--- config.mk ---
export PLATFORM = ihp-sg13g2
export DESIGN_NAME = llc_tx_queue_flat
export DESIGN_NICKNAME = d
export VERILOG_FILES = /design/src/rtl/llc_tx_queue_if.sv /design/src/rtl/llc_tx_queue.sv /design/src/flat_wrapper.sv
export SDC_FILE = /design/constraint.sdc
export NUM_CORES = 1
export LEC_CHECK = 0
export BUFFER_PORTS_ARGS = -buffer_cell sg13g2_buf_2
export CAP_MARGIN = 20
export CORE_MARGIN = 17
export CORE_UTILIZATION = 57
export CTS_BUF_LIST = sg13g2_buf_8
export DETAILED_ROUTE_END_ITERATION = 8
export HOLD_SLACK_MARGIN = 0.12
export PLACE_DENSITY = 0.81
export SYNTH_ARGS = -nofsm -noshare
export SYNTH_HDL_FRONTEND = slang
export SYNTH_SLANG_ARGS = --single-unit
--- constraint.sdc ---
create_clock -name clk -period 1.15 [get_ports clk]
set_input_delay 0.115 -clock clk [delete_from_list [all_inputs] [get_ports clk]]
set_output_delay 0.115 -clock clk [all_outputs]
set_load 0.1 [all_outputs]
--- src/rtl/llc_tx_queue_if.sv ---
// LLC <-> transmit-queue <-> FrameTransmitter signal bundle for llc_tx_queue.
// The master side is the LLC/FrameTransmitter environment; the slave side is the queue.
interface llc_tx_queue_if #(
    parameter int DEPTH = 4,
    parameter int TAG_W = 3
);
    localparam int CNT_W = $clog2(DEPTH) + 1;

    logic             enq_valid;
    logic [TAG_W-1:0] enq_tag;
    logic             enq_ready;
    logic             req;
    logic [1:0]       ack;
    logic [TAG_W-1:0] cur_tag;
    logic             done_valid;
    logic             done_status;
    logic [TAG_W-1:0] done_tag;
    logic [CNT_W-1:0] count;
    logic             overflow;

    modport master (
        output enq_valid, enq_tag, ack,
        input  enq_ready, req, cur_tag, done_valid, done_status, done_tag, count, overflow
    );

    modport slave (
        input  enq_valid, enq_tag, ack,
        output enq_ready, req, cur_tag, done_valid, done_status, done_tag, count, overflow
    );
endinterface

--- src/rtl/llc_tx_queue.sv ---
// Transmit-request queue between the LLC and the FrameTransmitter, with per-frame completion records.
// Optional macro TXQ_RETRY_EN: re-request a failed head up to MAX_RETRY times before reporting Fail.
module llc_tx_queue #(
    parameter int DEPTH     = 4,
    parameter int TAG_W     = 3,
    parameter int MAX_RETRY = 2,
    parameter int GAP       = 1
) (
    input  logic           clk,
    input  logic           rst_n,
    llc_tx_queue_if.slave  bus
);
    localparam int               PTR_W   = $clog2(DEPTH);
    localparam int               CNT_W   = PTR_W + 1;
    localparam logic [CNT_W-1:0] FULL    = CNT_W'(DEPTH);
    localparam logic [2:0]       GAP_LD  = 3'(GAP);

    typedef enum logic [1:0] {
        ACK_FAIL    = 2'd0,
        ACK_SUCCESS = 2'd1,
        ACK_NA      = 2'd2
    } ack_e;

    typedef enum logic [1:0] {
        IDLE,
        REQ,
        GAP_WAIT
    } state_e;

    state_e           state;
    logic [2:0]       gap_cnt;
    logic [TAG_W-1:0] mem [DEPTH];
    logic [PTR_W-1:0] wr_ptr;
    logic [PTR_W-1:0] rd_ptr;

    logic             push;
    logic             acked;
    logic             final_ack;
    logic [CNT_W-1:0] count_next;

`ifdef TXQ_RETRY_EN
    localparam int             RETRY_W   = (MAX_RETRY < 1) ? 1 : $clog2(MAX_RETRY + 1);
    localparam logic [RETRY_W-1:0] RETRY_MAX = RETRY_W'(MAX_RETRY);

    logic [RETRY_W-1:0] retry_cnt;
`else
    logic unused_max_retry;
    assign unused_max_retry = |MAX_RETRY;
`endif

    // NOTE: every always_comb output gets a default first so no path can infer a latch.
    always_comb begin
        push      = bus.enq_valid && bus.enq_ready;
        acked     = (state == REQ) &&
                    (bus.ack == ACK_SUCCESS || bus.ack == ACK_FAIL);
`ifdef TXQ_RETRY_EN
        final_ack = acked && (bus.ack == ACK_SUCCESS || retry_cnt >= RETRY_MAX);
`else
        final_ack = acked;
`endif
        count_next = bus.count;
        if (push && !final_ack) begin
            count_next = bus.count + 1'b1;
        end else if (final_ack && !push) begin
            count_next = bus.count - 1'b1;
        end
    end

    // NOTE: tag storage has no reset; only pointers and count define which entries are live.
    always_ff @(posedge clk) begin
        if (push) begin
            mem[wr_ptr] <= bus.enq_tag;
        end
    end

    // NOTE: sequential state uses non-blocking assignments so every register sees pre-edge values.
    always_ff @(posedge clk or negedge rst_n) begin
        if (!rst_n) begin
            wr_ptr        <= '0;
            rd_ptr        <= '0;
            bus.count     <= '0;
            bus.enq_ready <= 1'b1;
            bus.overflow  <= 1'b0;
        end else begin
            if (push) begin
                wr_ptr <= wr_ptr + 1'b1;
            end
            if (final_ack) begin
                rd_ptr <= rd_ptr + 1'b1;
            end
            bus.count     <= count_next;
            bus.enq_ready <= (count_next < FULL);
            if (bus.enq_valid && !bus.enq_ready) begin
                bus.overflow <= 1'b1;
            end
        end
    end

`ifdef TXQ_RETRY_EN
    always_ff @(posedge clk or negedge rst_n) begin
        if (!rst_n) begin
            retry_cnt <= '0;
        end else if (final_ack) begin
            retry_cnt <= '0;
        end else if (acked) begin
            retry_cnt <= retry_cnt + 1'b1;
        end
    end
`endif

    // Request FSM; the head entry stays in storage until its completion edge.
    always_ff @(posedge clk or negedge rst_n) begin
        if (!rst_n) begin
            state           <= IDLE;
            gap_cnt         <= '0;
            bus.req         <= 1'b0;
            bus.cur_tag     <= '0;
            bus.done_valid  <= 1'b0;
            bus.done_status <= 1'b0;
            bus.done_tag    <= '0;
        end else begin
            bus.done_valid <= 1'b0;
            case (state)
                IDLE: begin
                    if (bus.count != '0) begin
                        state       <= REQ;
                        bus.req     <= 1'b1;
                        bus.cur_tag <= mem[rd_ptr];
                    end
                end
                REQ: begin
                    if (acked) begin
                        bus.req <= 1'b0;
                        gap_cnt <= GAP_LD;
                        state   <= GAP_WAIT;
                        if (final_ack) begin
                            bus.done_valid  <= 1'b1;
                            bus.done_status <= (bus.ack == ACK_SUCCESS);
                            bus.done_tag    <= bus.cur_tag;
                        end
                    end
                end
                GAP_WAIT: begin
                    gap_cnt <= gap_cnt - 1'b1;
                    // Leaving here after GAP cycles makes the req-low time GAP+1 cycles.
                    if (gap_cnt <= 3'd1) begin
                        state <= IDLE;
                    end
                end
                default: begin
                    state   <= IDLE;
                    bus.req <= 1'b0;
                end
            endcase
        end
    end
endmodule

--- src/flat_wrapper.sv ---
// flat-port wrapper written by rule: the top's interface ports become plain ports
module llc_tx_queue_flat 
#(
    parameter int DEPTH     = 4,
    parameter int TAG_W     = 3,
    parameter int MAX_RETRY = 2,
    parameter int GAP       = 1
)
  (clk, rst_n, bus_enq_valid, bus_enq_tag, bus_ack, bus_enq_ready, bus_req, bus_cur_tag, bus_done_valid, bus_done_status, bus_done_tag, bus_count, bus_overflow);
  llc_tx_queue_if #(.DEPTH(DEPTH), .TAG_W(TAG_W)) bus_i ();
  input  logic clk;
  input  logic rst_n;
  input wire logic [$bits(bus_i.enq_valid)-1:0] bus_enq_valid;
  input wire logic [$bits(bus_i.enq_tag)-1:0] bus_enq_tag;
  input wire logic [$bits(bus_i.ack)-1:0] bus_ack;
  output wire logic [$bits(bus_i.enq_ready)-1:0] bus_enq_ready;
  output wire logic [$bits(bus_i.req)-1:0] bus_req;
  output wire logic [$bits(bus_i.cur_tag)-1:0] bus_cur_tag;
  output wire logic [$bits(bus_i.done_valid)-1:0] bus_done_valid;
  output wire logic [$bits(bus_i.done_status)-1:0] bus_done_status;
  output wire logic [$bits(bus_i.done_tag)-1:0] bus_done_tag;
  output wire logic [$bits(bus_i.count)-1:0] bus_count;
  output wire logic [$bits(bus_i.overflow)-1:0] bus_overflow;
  assign bus_i.enq_valid = bus_enq_valid;
  assign bus_i.enq_tag = bus_enq_tag;
  assign bus_i.ack = bus_ack;
  assign bus_enq_ready = bus_i.enq_ready;
  assign bus_req = bus_i.req;
  assign bus_cur_tag = bus_i.cur_tag;
  assign bus_done_valid = bus_i.done_valid;
  assign bus_done_status = bus_i.done_status;
  assign bus_done_tag = bus_i.done_tag;
  assign bus_count = bus_i.count;
  assign bus_overflow = bus_i.overflow;
  llc_tx_queue #(.DEPTH(DEPTH), .TAG_W(TAG_W), .MAX_RETRY(MAX_RETRY), .GAP(GAP)) u_core (.clk(clk), .rst_n(rst_n), .bus(bus_i));
endmodule
==> impl_metrics.yaml <==
detailed_routing:
  metal4_length_um: 75
  dr.pass1.iters: 4
  wl_metal2_mm: 2.11
  metal3WireLength_mm: 1.79
  drt_iter0_drc: 57
  dr_total_vias: 940
  maxUsedRoutingLayer: "Metal4"
  drtAntennaViolNets: 0
  drt-total-wl_mm: 3.97
  viasPerCell: 5.73
  drc_errors: 0
  wl_per_cell_um: 24.2
hold_path:
  hold_class: "input pin to flop"
cts:
  cts_made_buffers: 9
  cts_resized: 0
  cts_setup_buffers: 0
  clkSlewWorstSetupHoldPaths_ns: 0.03
  insertion_delay_ns: 0.17
  root_buffer: "buf_8"
  clock_sinks: 35
  htreeDepth: 3
  clockBufferDepth: 2
  cts_tree: "done"
  cts_hold_buf: 0
placement:
  io_buffers: 21
  placedCellCount: 148
  gp_congestion: 0.455
  placed_area_um2: 3050
  dp_hpwl_mm: 2.98
global_route:
  grt_usage_pct: 5.76
  antenna_found_initial: 0
  grt_pass1_wl_mm: 6.44
  grt_pass1_vias: 1032
  grt_max_degree: 9
  grt-ovfl-total: 0
final_layout:
  final_area_um2: 3300
  layout_common_cells: "dfrbpq_1 (32), buf_2 (21), mux2_1 (15)"
  nNetsFinal: 167
  final_common_cell: "dfrbpq_1"
  drive_gt1_share_pct: 26.8
  n_fill_cell: 179
  final_core_util_pct: 74.3
  area_delta_synth_final_pct: 20.2
  fin_cells: 164
  num_antenna_cells: 0
timing:
  worst_pin_slew_ns: 0.218
  finalCriticalPeriod_ns: 1.02
  hold_ws_ns: 0.143
  skew_ns: 0.00300
  final-hold-violation-count: 0
  fin_tns_setup_ns: 0
  rsz0062_at_grt: "no"
  drv_fanout: 0
  max_freq_ghz: 0.985
  slew_viol_final: 0
  slew_headroom_pct: 91.3
  finalSetupViolCount: 0
  min_period_over_period_pct: 88.3
setup_path:
  critPathCapture: "u_core.bus.enq_ready"
  ff2ff_setup_slack_ns: 0.13
  critPathKind: "flop to flop"
  r2r_end: "u_core.bus.enq_ready"
  critPathRequiredTime_ns: 1.19
  end_kind: "flop"
  r2r_cells: 5
  worstPathArrival_ns: 1.06
  path_max_fanout: 6
  critPathLaunchType: "flop"
  cp-startpoint: "u_core.state[0]"
  r2r_start: "u_core.state[0]"
synthesis:
  synth.avg_cell_area_um2: 25.0
  syn_inst: 110
  synth_cell_types: 27
  synthesis.area_um2: 2750
  synth_top_area_cell: "dfrbpq_1"
  synth_top_flop_cell: "dfrbpq_1"
  synth_area_leaders: "dfrbpq_1 (62%), mux2_1 (9.9%), xnor2_1 (4.2%)"
  synth.ff_latch_count: 35
  yosysWarnings: 1
  synth_seq_area_share_pct: 62.4
  yosysTopAreaCellShare_pct: 62.4
die:
  start_util_pct: 61.8
  fp-row-count: 17
  ioPinCount: 22
  taps: 0
  die_x_um: 103
  die_area_um2: 10700
  die_h_um: 103
  coreArea_um2: 4440
pwr:
  powerDensity_nw_per_um2: 1670
  leakage_nw: 96.2
  irDropWorstVdd_v: 0.00988
run_status:
  status: "finished clean"
job:
  cap_viol_max_count: 0
-- critical path, stage by stage, from the launching register on --
cell	delay, ns
dfrbpq_1	0.24
nand2b_2	0.09
or2_1	0.21
inv_8	0.05
mux2_2	0.19
xnor2_1	0.10
-- layer usage --
layer / global-route usage (%) / vias to the layer above
Metal1: - / 503
Metal3: 9.16 / 18
Metal2: 14.6 / 419
Metal4: 0 / 0
Metal5: 0 / -
-- state kept, by name (all words and copies together), names as in the netlist --
register	cells
u_core.bus.count	3
u_core.bus.overflow	1
u_core.bus.cur_tag	3
u_core.wr_ptr	2
u_core.bus.enq_ready	1
u_core.rd_ptr	2
u_core.mem	12
u_core.bus.done_tag	3
u_core.bus.done_valid	1
u_core.state	2
u_core.gap_cnt	3
u_core.bus.done_status	1
u_core.bus.req	1
-- Yosys cell counts, types with 2 or more instances --
master,instances
a21o_1,2
a21oi_1,4
dfrbpq_1,35
inv_1,3
mux2_1,15
mux2_2,5
mux4_1,3
nand2_1,3
nand2b_1,3
nand3_1,2
nor2_1,4
nor3_1,6
o21ai_1,3
or2_1,2
xnor2_1,8
-- report_power, final --
part / internal, mW / total [mW] / switching [mW]
logic: 0.716 / 1.81 / 1.10
registers: 2.45 / 2.76 / 0.306
clock network: 0.592 / 0.943 / 0.351
total: 3.76 / 5.51 / 1.76
-- cell families (layout without fill, tap and decap cells) --
family	count (synthesis)	count (layout)	share of synthesized area, %
AOI/OAI and AO/OA	10	10	3.63
xor gates and xnor gates	9	9	4.76
buffers and inverters	6	49	2.38
DFF	35	35	62.4
muxes	23	23	17.7
other	1	12	0.264
and+or+nand+nor	26	26	8.85
-- how the worst min path moves through the flow --
stage                        start                     to  slack, ns  cells after the start
6_report                bus_ack[1]        u_core.state[0]       0.14                      3
5_1_grt              bus_enq_valid    u_core.bus.overflow       0.14                      2
4_1_cts                 bus_ack[1]        u_core.state[0]       0.14                      3
3_5_place_dp   u_core.bus.overflow    u_core.bus.overflow       0.28                      1
3_3_place_gp   u_core.bus.overflow    u_core.bus.overflow       0.28                      1
2_1_floorplan                rst_n  u_core.bus.cur_tag[0]       0.21                      0
-- metrics by stage --
step / power (mW) / setup slack [ns]
detailed placement: 4.59 / 0.155
floorplan: 4.22 / 0.132
CTS: 5.55 / 0.138
global route: 5.76 / 0.0588
global placement: 4.54 / 0.161
finish: 5.51 / 0.135
-- layout make-up --
cell class | instances | area [um2] | share of cell area, %
Clock inverter | 7 | 38.1 | 1.15
Multi-Input combinational cell | 68 | 960 | 29.1
Timing Repair Buffer | 29 | 249 | 7.53
Sequential cell | 35 | 1720 | 52.1
Clock buffer | 9 | 212 | 6.43
Inverter | 4 | 36.3 | 1.10
Tie cell | 12 | 87.1 | 2.64
No activity file was read; power rests on OpenSTA's default activity.
